==> src/rtl/sw_pkg.sv <==
// Shared constants and FSM state type for the four-switch debounce front end.
package sw_pkg;

    localparam int NUM_SW              = 4;
    localparam int DEBOUNCE_CYCLES_DEF = 16;
    localparam int SYNC_STAGES_DEF     = 2;

    typedef enum logic {
        DB_MATCH   = 1'b0,
        DB_PENDING = 1'b1
    } db_state_t;

endpackage

==> src/rtl/sw_debounce_bit.sv <==
// One switch channel: synchronizer chain, mismatch counter and MATCH/PENDING FSM.
// Exports the debounced level, a flip strobe (asserted in the cycle before level changes) and a pending flag.
module sw_debounce_bit
    import sw_pkg::*;
#(
    parameter int DEBOUNCE_CYCLES = DEBOUNCE_CYCLES_DEF,
    parameter int SYNC_STAGES     = SYNC_STAGES_DEF,
    parameter int CNT_W           = $clog2(DEBOUNCE_CYCLES)
) (
    input  logic clk,
    input  logic rst,
    input  logic raw_in,
    input  logic sample_en,
    output logic level,
    output logic flip,
    output logic pending
);

    localparam logic [CNT_W-1:0] CNT_LAST = CNT_W'(DEBOUNCE_CYCLES - 1);

    logic [SYNC_STAGES-1:0] sync_q, sync_d;
    logic [CNT_W-1:0]       cnt_q, cnt_d;
    logic                   level_q, level_d;
    db_state_t              state_q, state_d;
    logic                   mismatch;

    always_ff @(posedge clk) begin
        if (rst) begin
            sync_q  <= '0;
            cnt_q   <= '0;
            level_q <= 1'b0;
            state_q <= DB_MATCH;
        end else begin
            sync_q  <= sync_d;
            cnt_q   <= cnt_d;
            level_q <= level_d;
            state_q <= state_d;
        end
    end

    always_comb begin
        sync_d   = {sync_q[SYNC_STAGES-2:0], raw_in};
        mismatch = sync_q[SYNC_STAGES-1] ^ level_q;
        cnt_d    = cnt_q;
        level_d  = level_q;
        state_d  = state_q;
        flip     = 1'b0;

        // Only strobed samples advance or clear the count; bounces between strobes are ignored.
        if (sample_en) begin
            case (state_q)
                DB_MATCH: begin
                    if (mismatch) begin
                        cnt_d   = CNT_W'(1);
                        state_d = DB_PENDING;
                    end
                end
                DB_PENDING: begin
                    if (!mismatch) begin
                        cnt_d   = '0;
                        state_d = DB_MATCH;
                    end else if (cnt_q == CNT_LAST) begin
                        flip    = 1'b1;
                        level_d = ~level_q;
                        cnt_d   = '0;
                        state_d = DB_MATCH;
                    end else begin
                        cnt_d = cnt_q + CNT_W'(1);
                    end
                end
                default: begin
                    cnt_d   = '0;
                    state_d = DB_MATCH;
                end
            endcase
        end
    end

    assign level   = level_q;
    assign pending = (cnt_q != '0);

endmodule

==> src/rtl/sw4_debounce.sv <==
// Four-switch synchronize/debounce stage producing X1..X4, a change pulse and a stable flag.
// Define SW4_EDGE_EN to add per-bit rise_pulse/fall_pulse outputs.
module sw4_debounce
    import sw_pkg::*;
#(
    parameter int DEBOUNCE_CYCLES = DEBOUNCE_CYCLES_DEF,
    parameter int SYNC_STAGES     = SYNC_STAGES_DEF
) (
    input  logic              clk,
    input  logic              rst,
    input  logic [NUM_SW-1:0] sw_raw,
    input  logic              sample_en,
    output logic              X1,
    output logic              X2,
    output logic              X3,
    output logic              X4,
    output logic              changed,
`ifdef SW4_EDGE_EN
    output logic [NUM_SW-1:0] rise_pulse,
    output logic [NUM_SW-1:0] fall_pulse,
`endif
    output logic              stable
);

    localparam int CNT_W = $clog2(DEBOUNCE_CYCLES);

    logic [NUM_SW-1:0] level, flip, pending;
    logic              changed_q, changed_d;

    for (genvar i = 0; i < NUM_SW; i++) begin : g_bit
        sw_debounce_bit #(
            .DEBOUNCE_CYCLES (DEBOUNCE_CYCLES),
            .SYNC_STAGES     (SYNC_STAGES),
            .CNT_W           (CNT_W)
        ) u_bit (
            .clk       (clk),
            .rst       (rst),
            .raw_in    (sw_raw[i]),
            .sample_en (sample_en),
            .level     (level[i]),
            .flip      (flip[i]),
            .pending   (pending[i])
        );
    end

    // Registering the flip strobes lines the pulses up with the new X value.
    always_comb begin
        changed_d = |flip;
    end

`ifdef SW4_EDGE_EN
    logic [NUM_SW-1:0] rise_q, rise_d;
    logic [NUM_SW-1:0] fall_q, fall_d;

    always_comb begin
        rise_d = flip & ~level;
        fall_d = flip & level;
    end

    always_ff @(posedge clk) begin
        if (rst) begin
            changed_q <= 1'b0;
            rise_q    <= '0;
            fall_q    <= '0;
        end else begin
            changed_q <= changed_d;
            rise_q    <= rise_d;
            fall_q    <= fall_d;
        end
    end

    assign rise_pulse = rise_q;
    assign fall_pulse = fall_q;
`else
    always_ff @(posedge clk) begin
        if (rst) begin
            changed_q <= 1'b0;
        end else begin
            changed_q <= changed_d;
        end
    end
`endif

    assign X1      = level[0];
    assign X2      = level[1];
    assign X3      = level[2];
    assign X4      = level[3];
    assign changed = changed_q;
    assign stable  = ~|pending;

endmodule
==> config.mk <==
export PLATFORM = asap7
export DESIGN_NAME = sw4_debounce
export DESIGN_NICKNAME = d
export VERILOG_FILES = /design/src/rtl/sw_pkg.sv /design/src/rtl/sw_debounce_bit.sv /design/src/rtl/sw4_debounce.sv
export SDC_FILE = /design/constraint.sdc
export NUM_CORES = 1
export LEC_CHECK = 0
export ABC_AREA = 1
export BUFFER_PORTS_ARGS = -buffer_cell BUFx2_ASAP7_75t_R
export CAP_MARGIN = 20
export CORE_MARGIN = 1
export CORE_UTILIZATION = 65
export CORNER = BC
export DETAILED_ROUTE_END_ITERATION = 12
export GPL_ROUTABILITY_DRIVEN = 0
export PLACE_DENSITY = 0.83
export REMOVE_ABC_BUFFERS = 1
export SLEW_MARGIN = 10
export SYNTH_ARGS = -nofsm -noshare
export SYNTH_HDL_FRONTEND = slang
export SYNTH_SLANG_ARGS = --single-unit
==> constraint.sdc <==
# times in ps, capacitances in fF
create_clock -name clk -period 370 [get_ports clk]
set_input_delay 0 -clock clk [delete_from_list [all_inputs] [get_ports clk]]
set_output_delay 0 -clock clk [all_outputs]
set_load 2 [all_outputs]
==> results.md, run 1 <==
* Non-Filler Instances at 283
* Yosys Warn Count at 1
* Ys flop type: DFFHQNx1
* Setup WS pre-CTS at 222 ps
* Fraction of the mapped netlist area in simple logic gates at 30.9%
* Hold endpoint: g_bit[3].u_bit.state_q
* Worst-skew pair later-pin latency at 38 ps
* FF-to-FF Start: g_bit[3].u_bit.cnt_q[0]
* Post-DP HPWL at 315 um
* Starting DRT DRC Count at 9
* Final hold violation count at 1
* Delay of the slowest critical-path stage at 56 ps
* Top cell family by delay on the critical path: flip-flops
* Pleak at 18.2 nW
* Final Max Tran Viols at 0
* Relative slew slack at 75.8%
* Outcome: complete, but fails checks
* Starting Density at 68.1%
* Post-cts repair resize count at 0
* Max_cap viols at 0
* Slew @ Worst Pin at 77.5 ps
* WP data arrival at 159 ps
* Pwr/cell area at 8720 mW/mm^2
* R2r worst-path depth at 5
* M2 wire length at 164 um
* Chip Height at 8.46 um
* Clock transition at the registers of the reported paths at 23 ps
* Cell variety after synth at 25
* Largest family of logic cells by synthesized area: simple AND/OR/NAND/NOR gates
* Root buf cell: BUFx2
* Setup TNS at 0 ps
* # diodes at 0
* Min-delay src: rst
* Final Worst Setup Slack at 211 ps
* DRT Pass-1 Iters at 2
* Die W at 8.46 um
* Tmin final at 159 ps
* Htree depth at 2
* WL/cell at 1.45 um
* Startpoint types: flip-flop
* Setup repair after global routing missed its margin: false
* Complex-gate fraction of the synthesized area at 20.6%
* Cell Chain, Critical Path: AND4x1 -> AND4x1 -> BUFx2
* Largest net degree at the start of global routing at 19
* M3 Resource Use GR at 17.3%
* Placed cells at 262
* Area delta synth->final at 12.8%
* Share of cells above drive strength 1 at 30.4%
* Vias in the first global route at 1709
* Post-synthesis xor/xnor area fraction at 5.90%
* Cells after Synth at 208
* CTS Buf Count at 5
* Req. time, crit path at 370 ps
* Failing checks: negative hold slack
* Via count at 1665
* Most Crowded Layer GR: M3
* Post-route ant nets at 0
* Number of fill cells at 217
* Final Net Count at 243
* M3 Wirelength at 213 um
* Clk buf depth at 2
* Global route overflow at 0
* Vias per cell at 5.88
* M2 usage at 16.5%
* CP bufs+invs at 1
* Synthesized area at 27.2 um^2
* Number of I/O pins at 13
* Worst min path class: primary input to flip-flop
* Hold WS at -0.0997 ps
* Most common cell on crit path: AND4x1
* # rows at 23
* Max Freq at 6310 MHz
* Seq cells post-synth at 33
* GR Util M4 at 2.82%
* Core Area at 39.9 um^2
* CTS tree: built
* Drt total wl at 409 um
* Hold path cells at 3
* First-pass GRT wire length at 714 um
* Mapped Avg Cell Area at 0.131 um^2
* Sink Count at 33
* Adder-cell share of the synthesized area at 0%
* WL M4 at 24 um
* R2R Setup Slk at 223 ps
* Worst VDD drop at 0.00309 V
* DRC Markers at 0
* WS Path Type: flip-flop to primary output
* Share of the yosys chip area belonging to registers at 35.4%
* Die area at 71.6 um^2
* Peak fanout along the critical path at 5
* Final Skew at 3.10 ps
* Setup crit end kind: primary output
* GRT Util Overall at 7.94%
* Tcrit/Tclk final at 42.8%
* Post-synth ARST share at 0%
* Final setup viols at 0
* Port Buffer Count at 12
* RR Endpoint: g_bit[3].u_bit.state_q
* Slowest stage cell, crit path: DFFHQNx1
## per-layer routing
layer | part of all wire (%) | vias to the layer above
M5 | 1.7 | 0
M6 | 0 | 0
M3 | 52 | 47
M1 | - | 717
M4 | 5.9 | 12
M7 | 0 | -
M2 | 40 | 889
## worst min-delay path: cells and delay by family
kind                   cells  cell delay, ps
buffers and inverters      2              39
AOI/OAI and AO/OA          1              10
## cell usage after synthesis, types with 2 or more instances
library cell   n  area (um^2)
INVx1         24         1.05
NOR2x2         6        0.875
AND2x4         2        0.292
INVx3          2        0.146
OAI21x1       14         1.63
AND2x2        13         1.14
AND4x1         5        0.510
DFFHQNx1      33         9.62
XOR2x2         6        0.962
BUFx3          2        0.175
OA21x2         2        0.204
AOI21x1       24         2.80
NAND3x1        7         1.12
NOR2x1        34         2.97
XNOR2x2        4        0.642
AO21x1         9        0.787
NAND2x1       13         1.14
## how the worst max path moves through the flow
stage / start / endpoint / slack, ps / depth (start not counted)
after floorplan: g_bit[1].u_bit.cnt_q[0] / g_bit[1].u_bit.level / 229 / 5
after global placement: g_bit[1].u_bit.cnt_q[0] / g_bit[1].u_bit.level / 224 / 5
after detailed placement: g_bit[0].u_bit.cnt_q[0] / g_bit[0].u_bit.level / 222 / 5
after CTS: g_bit[2].u_bit.cnt_q[0] / stable / 211 / 3
after global routing: g_bit[2].u_bit.cnt_q[0] / stable / 207 / 3
final: g_bit[2].u_bit.cnt_q[0] / stable / 211 / 3
## cells in the final DEF (no fill, tap or decap), types with 2 or more instances in the layout
cell,n
AND2x2,13
AND2x4,2
AND4x1,5
AO21x1,9
AOI21x1,24
BUFx2,30
BUFx4f,2
DFFHQNx1,33
INVx1,24
INVx3,2
NAND2x1,13
NAND3x1,7
NOR2x1,34
NOR2x2,6
OA21x2,2
OAI21x1,14
XNOR2x2,4
XOR2x2,6
## where the power goes
part           internal [mW]  total [mW]  leakage [nW]  switching, mW
Sequential             0.137       0.140          5.40        0.00339
Combinational         0.0138      0.0307          12.1         0.0169
Clock                 0.0493      0.0963         0.620         0.0470
Total                  0.200       0.267          18.2         0.0673
## state kept, by name (all words and copies together), names as in the netlist
register	count
g_bit.u_bit.sync_q	8
g_bit.u_bit.level	4
changed	1
g_bit.u_bit.cnt_q	16
g_bit.u_bit.state_q	4
## cells by family after synthesis
kind of cell,count (synthesis)
XOR/XNOR,10
AO/OA/AOI/OAI,50
buffers and inverters,32
flip-flops,33
AND/OR/NAND/NOR,83
## metrics by stage
step | power (mW) | instance area (um^2) | util, %
2_1_floorplan | 0.166 | 26.7 | -
3_3_place_gp | 0.173 | 28.9 | 72.3
3_5_place_dp | 0.173 | 28.9 | 72.3
4_1_cts | 0.268 | 30.6 | 76.8
5_1_grt | 0.273 | 30.6 | 76.8
6_report | 0.267 | 30.6 | 76.8
## area by class of cell
type	instances	area, um^2	share of cell area (%)
well taps	46	1.34	4.38
flip-flops and latches	33	9.62	31.4
repair buffers	25	1.82	5.95
multi-input cells	143	15.6	50.9
clock buffers	8	0.831	2.71
inverters	28	1.44	4.71
## repair_timing
action,in CTS,in global routing
hold buffers,13,0
setup buffers,0,0
hold endpoints to repair,14,0
(Power assumes the default switching activity.)
==> run 2, diff against run 1 <==
--- a/config.mk
+++ b/config.mk
@@ -9,11 +9,11 @@
 export BUFFER_PORTS_ARGS = -buffer_cell BUFx2_ASAP7_75t_R
 export CAP_MARGIN = 20
 export CORE_MARGIN = 1
-export CORE_UTILIZATION = 65
+export CORE_UTILIZATION = 54
 export CORNER = BC
 export DETAILED_ROUTE_END_ITERATION = 12
 export GPL_ROUTABILITY_DRIVEN = 0
-export PLACE_DENSITY = 0.83
+export PLACE_DENSITY = 0.74
 export REMOVE_ABC_BUFFERS = 1
 export SLEW_MARGIN = 10
 export SYNTH_ARGS = -nofsm -noshare
==> constraint.sdc (replaced) <==
# times in ps, capacitances in fF
create_clock -name clk -period 130 [get_ports clk]
set_input_delay 0 -clock clk [delete_from_list [all_inputs] [get_ports clk]]
set_output_delay 0 -clock clk [all_outputs]
set_load 2 [all_outputs]
==> results.md, run 2 (same netlist as run 1, synthesis figures left out) <==
* CTS tree: built
* WL/cell at 1.37 um (-5.3%)
* Global route overflow at 0 (unchanged)
* Final Net Count at 303 (+25%)
* Hold WS at 1.51 ps (+1.61 ps)
* Vias per cell at 5.64 (-4.2%)
* Non-Filler Instances at 347 (+23%)
* Final hold violation count at 0 (-1)
* Worst min path class: primary input to flip-flop
* Placed cell area at 31.8 um^2 (+10%)
* Multi-input logic area at 16.1 um^2 (+3.0%)
* Starting DRT DRC Count at 8 (-1)
* Reg with most FFs: g_bit.u_bit.cnt_q
* Worst VDD drop at 0.00489 V (+58%)
* Largest net degree at the start of global routing at 18 (-1)
* Placed cells at 297 (+13%)
* Die W at 9.09 um (+7.4%)
* Via count at 1956 (+17%)
* Outcome: complete, but fails checks
* Vias in the first global route at 2028 (+19%)
* Final Skew at 2.83 ps (-0.269 ps)
* Max reg flops at 16 (unchanged)
* Slew @ Worst Pin at 50.3 ps (-27.2 ps)
* CP bufs+invs at 2 (+1)
* Most frequent cells in the layout: BUFx3 (56), DFFHQNx1 (32), BUFx2 (31)
* Power, Total at 0.738 mW (+180%)
* Htree depth at 2 (unchanged)
* Setup TNS at -70.3 ps (-70.3 ps)
* Relative slew slack at 84.3% (+8.5 points)
* Number of fill cells at 239 (+10%)
* Pwr/cell area at 20200 mW/mm^2 (+130%)
* Drt total wl at 475 um (+16%)
* Max Freq at 6370 MHz
* Req. time, crit path at 130 ps (-240 ps)
* Most frequent standard cell in the layout excluding fill and tap cells: BUFx3
* Post-route ant nets at 0 (unchanged)
* Chip Height at 9.09 um (+7.4%)
* Pleak at 26.7 nW (+47%)
* Port Buffer Count at 12 (unchanged)
* Area delta synth->final at 34.6%
* GRT Util Overall at 8.07% (+0.13 points)
* Clock transition at the registers of the reported paths at 24 ps (about the same)
* Sink Count at 33 (unchanged)
* Peak fanout along the critical path at 2 (-3)
* Cell Chain, Critical Path: BUFx3 -> AND4x1 -> AND4x1 -> BUFx3
* Setup repair after global routing missed its margin: true
* Number of I/O pins at 13 (unchanged)
* Top cell family by delay on the critical path: simple AND/OR/NAND/NOR gates
* WS Path Type: flip-flop to primary output
* # diodes at 0 (unchanged)
* Tcrit/Tclk final at 121%
* Setup crit end kind: primary output
* Max_cap viols at 0 (unchanged)
* Starting Density at 57.3% (-11 points)
* DRT Pass-1 Iters at 4 (+2)
* WP data arrival at 157 ps (-2 ps)
* Delay of the slowest critical-path stage at 43 ps (-13 ps)
* First-pass GRT wire length at 825 um (+16%)
* Fin area at 36.6 um^2 (+19%)
* Clk buf depth at 2 (unchanged)
* # rows at 25 (+8.7%)
* Root buf cell: BUFx2
* Top Registers: g_bit.u_bit.cnt_q x16, g_bit.u_bit.sync_q x8
* DRC Markers at 0 (unchanged)
* Worst-skew pair later-pin latency at 37 ps (about the same)
* Share of cells above drive strength 1 at 47.8% (+17 points)
* Tmin final at 157 ps
* Post-DP HPWL at 350 um (+11%)
* Failing checks: negative setup slack
* Final Worst Setup Slack at -26.9 ps (-238 ps)
* Seq. cell area at 9.64 um^2 (+0.15%)
* Final Max Tran Viols at 0 (unchanged)
* Core Area at 47.4 um^2 (+19%)
* Slowest stage cell, crit path: DFFHQNx1
* Final setup viols at 18 (+18)
* R2R Setup Slk at -7 ps (-230 ps)
* CTS Buf Count at 5 (unchanged)
* Startpoint types: flip-flop
* Die area at 82.7 um^2 (+15%)
[run 2: worst paths after layout]
check,startpoint,end,cells after the start
worst max-delay path,g_bit[1].u_bit.cnt_q[1],stable,4
worst min-delay path,rst,g_bit[3].u_bit.level,5
worst max register to register,g_bit[0].u_bit.level,g_bit[0].u_bit.state_q,5
worst min register to register,g_bit[0].u_bit.sync_q[0],g_bit[0].u_bit.sync_q[1],1
[run 2: metal layers]
| metal | wire [um] | global-route usage [%] | part of all wire, % | up-vias |
|---|---|---|---|---|
| M1 | - | - | - | 837 |
| M2 | 168 | 15.6 | 35 | 1037 |
| M3 | 258 | 18.2 | 54 | 70 |
| M4 | 35 | 2.33 | 7.4 | 12 |
| M5 | 13 | 2.54 | 2.7 | 0 |
| M6 | 0 | 0 | 0 | 0 |
| M7 | 0 | 0 | 0 | - |
[run 2: layout make-up]
class / count / area share (%)
clock buffer: 7 / 1.52
clock inverter: 1 / 0.199
inverter: 28 / 4.03
multi-input combinational: 143 / 43.9
sequential: 33 / 26.4
tap: 50 / 3.99
timing repair buffer: 85 / 20.0
[run 2: worst register-to-register path: cells and delay by family (launching register included)]
kind / cells / stage delay [ps]
AOI/OAI and AO/OA: 2 / 25
and+or+nand+nor: 1 / 10
DFF: 1 / 44
xor gates and xnor gates: 1 / 32
buffers and inverters: 1 / 15
[run 2: power breakdown]
group	switching [mW]	leakage (nW)	internal (mW)	total, mW
Clock	0.136	0.397	0.0842	0.220
Sequential	0.00581	5.45	0.389	0.395
Combinational	0.0602	20.9	0.0626	0.123
[run 2: what timing repair did]
item	4_1_cts	5_1_grt
pin swaps	29	20
hold buffers	14	0
endpoints found under the hold margin	20	0
setup buffers	21	7
endpoints found under the setup margin	19	24
resized for setup	6	6
[run 2: through the flow]
step	util [%]	setup WS, ps
4_1_cts	75.3	-28.4
6_report	77.1	-26.9
3_3_place_gp	67.1	-6.43
3_5_place_dp	67.1	-8.59
5_1_grt	77.1	-32.1
2_1_floorplan	-	-10.7
==> run 3, diff against run 2 <==
--- a/config.mk
+++ b/config.mk
@@ -8,12 +8,14 @@
 export ABC_AREA = 1
 export BUFFER_PORTS_ARGS = -buffer_cell BUFx2_ASAP7_75t_R
 export CAP_MARGIN = 20
+export CELL_PAD_IN_SITES_DETAIL_PLACEMENT = 1
+export CELL_PAD_IN_SITES_GLOBAL_PLACEMENT = 1
 export CORE_MARGIN = 1
-export CORE_UTILIZATION = 54
+export CORE_UTILIZATION = 44
 export CORNER = BC
 export DETAILED_ROUTE_END_ITERATION = 12
 export GPL_ROUTABILITY_DRIVEN = 0
-export PLACE_DENSITY = 0.74
+export PLACE_DENSITY = 0.75
 export REMOVE_ABC_BUFFERS = 1
 export SLEW_MARGIN = 10
 export SYNTH_ARGS = -nofsm -noshare
==> results.md, run 3 (same netlist as run 1, synthesis figures left out) <==
* Outcome: complete, but fails checks
* Failing checks: negative setup slack
* # diodes at 0 (unchanged)
* Post-route ant nets at 0 (unchanged)
* GR Util M4 at 1.96% (-0.37 points)
* Vias per cell at 5.60 (-0.68%)
* Final Worst Setup Slack at -30.0 ps (-3.13 ps)
* R2R Setup Slk at -8 ps (about the same)
* Most Crowded Layer GR: M2
* Share of cells above drive strength 1 at 48.0% (+0.19 points)
* Largest net degree at the start of global routing at 18 (unchanged)
* Area delta synth->final at 35.3%
* Final Max Tran Viols at 0 (unchanged)
* CTS Buf Count at 5 (unchanged)
* Clk buf depth at 2 (unchanged)
* WL/cell at 1.49 um (+8.6%)
* Setup TNS at -87.3 ps (-17.0 ps)
* Setup crit end kind: primary output
* Hold path cells at 5 (unchanged)
* Max_cap viols at 0 (unchanged)
* Placed cells at 308 (+3.7%)
* Min-delay src: rst
* First-pass GRT wire length at 877 um (+6.3%)
* Startpoint types: flip-flop
* Die area at 97.2 um^2 (+18%)
* Peak fanout along the critical path at 2 (unchanged)
* Starting DRT DRC Count at 13 (+5)
* Setup repair after global routing missed its margin: true
* Tmin final at 160 ps (+3.13 ps)
* Pwr/cell area at 19900 mW/mm^2 (-1.7%)
* Worst-skew pair later-pin latency at 38 ps (about the same)
* Worst VDD drop at 0.00615 V (+26%)
* Max Freq at 6250 MHz (-2.0%)
* DRT Pass-1 Iters at 4 (unchanged)
* R2r worst-path depth at 5 (unchanged)
* Sink Count at 33 (unchanged)
* # rows at 28 (+12%)
* DRC Markers at 0 (unchanged)
* Pleak at 26.5 nW (-0.58%)
* FF-to-FF Start: g_bit[1].u_bit.level
* Vias in the first global route at 1969 (-2.9%)
* Root buf cell: BUFx2
* GRT Util Overall at 7.12% (-0.96 points)
* Number of fill cells at 458 (+92%)
* Worst min path class: primary input to flip-flop
* Global route overflow at 0 (unchanged)
* Most frequent cells in the layout: BUFx3 (62), DFFHQNx1 (33), BUFx2 (33)
* Final Net Count at 306 (+0.99%)
* Req. time, crit path at 130 ps (about the same)
* Final Skew at 3.04 ps (+0.208 ps)
* Tcrit/Tclk final at 123% (+2.4 points)
* WS Path Type: flip-flop to primary output
* Reg with most FFs: g_bit.u_bit.cnt_q
* Final setup viols at 19 (+1)
* Max reg flops at 16 (unchanged)
* Fin area at 36.8 um^2 (+0.56%)
* Chip Height at 9.86 um (+8.4%)
* RR Endpoint: g_bit[1].u_bit.state_q
* Number of I/O pins at 13 (unchanged)
* Drt total wl at 529 um (+11%)
* Relative slew slack at 83.5% (-0.81 points)
* Top Registers: g_bit.u_bit.cnt_q x16, g_bit.u_bit.sync_q x8
* Port Buffer Count at 12 (unchanged)
* Most frequent standard cell in the layout excluding fill and tap cells: BUFx3
* Core Area at 59.2 um^2 (+25%)
* Final hold violation count at 0 (unchanged)
* Non-Filler Instances at 356 (+2.6%)
* Post-DP HPWL at 370 um (+5.7%)
* Hold endpoint: g_bit[0].u_bit.level
* M2 usage at 15.5% (-0.073 points)
* Via count at 1993 (+1.9%)
* Slew @ Worst Pin at 52.9 ps (+2.58 ps)
* Placed cell area at 32.4 um^2 (+1.7%)
* Clock transition at the registers of the reported paths at 24 ps (about the same)
* CTS tree: built
* WP data arrival at 160 ps (+3 ps)
* Starting Density at 45.9% (-11 points)
* Die W at 9.86 um (+8.4%)
* Core Util, Final at 62.1% (-15 points)
* M3 Resource Use GR at 15.0% (-3.2 points)
* Htree depth at 2 (unchanged)
## run 3: how the worst max path moves through the flow
stage / slack (ps) / to / cells after the start / startpoint
floorplan: -11 / g_bit[1].u_bit.level / 5 / g_bit[1].u_bit.cnt_q[0]
global placement: -8 / g_bit[1].u_bit.level / 5 / g_bit[1].u_bit.level
detailed placement: -10 / g_bit[3].u_bit.level / 5 / g_bit[3].u_bit.sync_q[1]
CTS: -27 / stable / 4 / g_bit[2].u_bit.cnt_q[0]
global route: -35 / stable / 4 / g_bit[1].u_bit.cnt_q[3]
finish: -30 / stable / 4 / g_bit[1].u_bit.cnt_q[3]
## run 3: layer usage
| metal | wire length, um | part of all wire [%] |
|---|---|---|
| M5 | 10 | 1.9 |
| M2 | 222 | 42 |
| M3 | 271 | 51 |
| M7 | 0 | 0 |
| M4 | 23 | 4.3 |
| M6 | 0 | 0 |
## run 3: final cells by class
| class | count | area, um^2 | share of cell area (%) |
|---|---|---|---|
| repair buffers | 88 | 7.39 | 20.1 |
| flip-flops and latches | 33 | 9.62 | 26.2 |
| well taps | 56 | 1.63 | 4.44 |
| multi-input cells | 143 | 16.1 | 43.7 |
| inverters | 28 | 1.47 | 4.01 |
| clock buffers | 8 | 0.583 | 1.59 |
## run 3: per-stage QoR
step           hold WS, ps  power, mW  setup WS (ps)
2_1_floorplan        -5.27      0.472          -10.7
3_3_place_gp          13.7      0.508          -7.83
3_5_place_dp          13.9      0.509          -9.94
4_1_cts               4.64      0.729          -27.1
5_1_grt               4.91      0.750          -35.4
6_report              4.42      0.730          -30.0
## run 3: what timing repair did
item                                    in CTS  in global routing
endpoints found under the setup margin      20                 27
setup buffers                               25                  2
hold endpoints to repair                    22                  0
gates resized for setup                      7                  4
gates cloned                                 0                  0
pin swaps                                   26                 21
hold buffers                                14                  0
## run 3: critical path, stage by stage, from the launching register on
cell and delay [ps]:
DFFHQNx1 44, BUFx3 17, AND4x1 23, AND4x1 23, BUFx3 15
## run 3: where the power goes
part           internal, mW  switching [mW]
registers             0.389         0.00559
clock network        0.0811           0.132
logic                0.0612          0.0604
total                 0.532           0.198
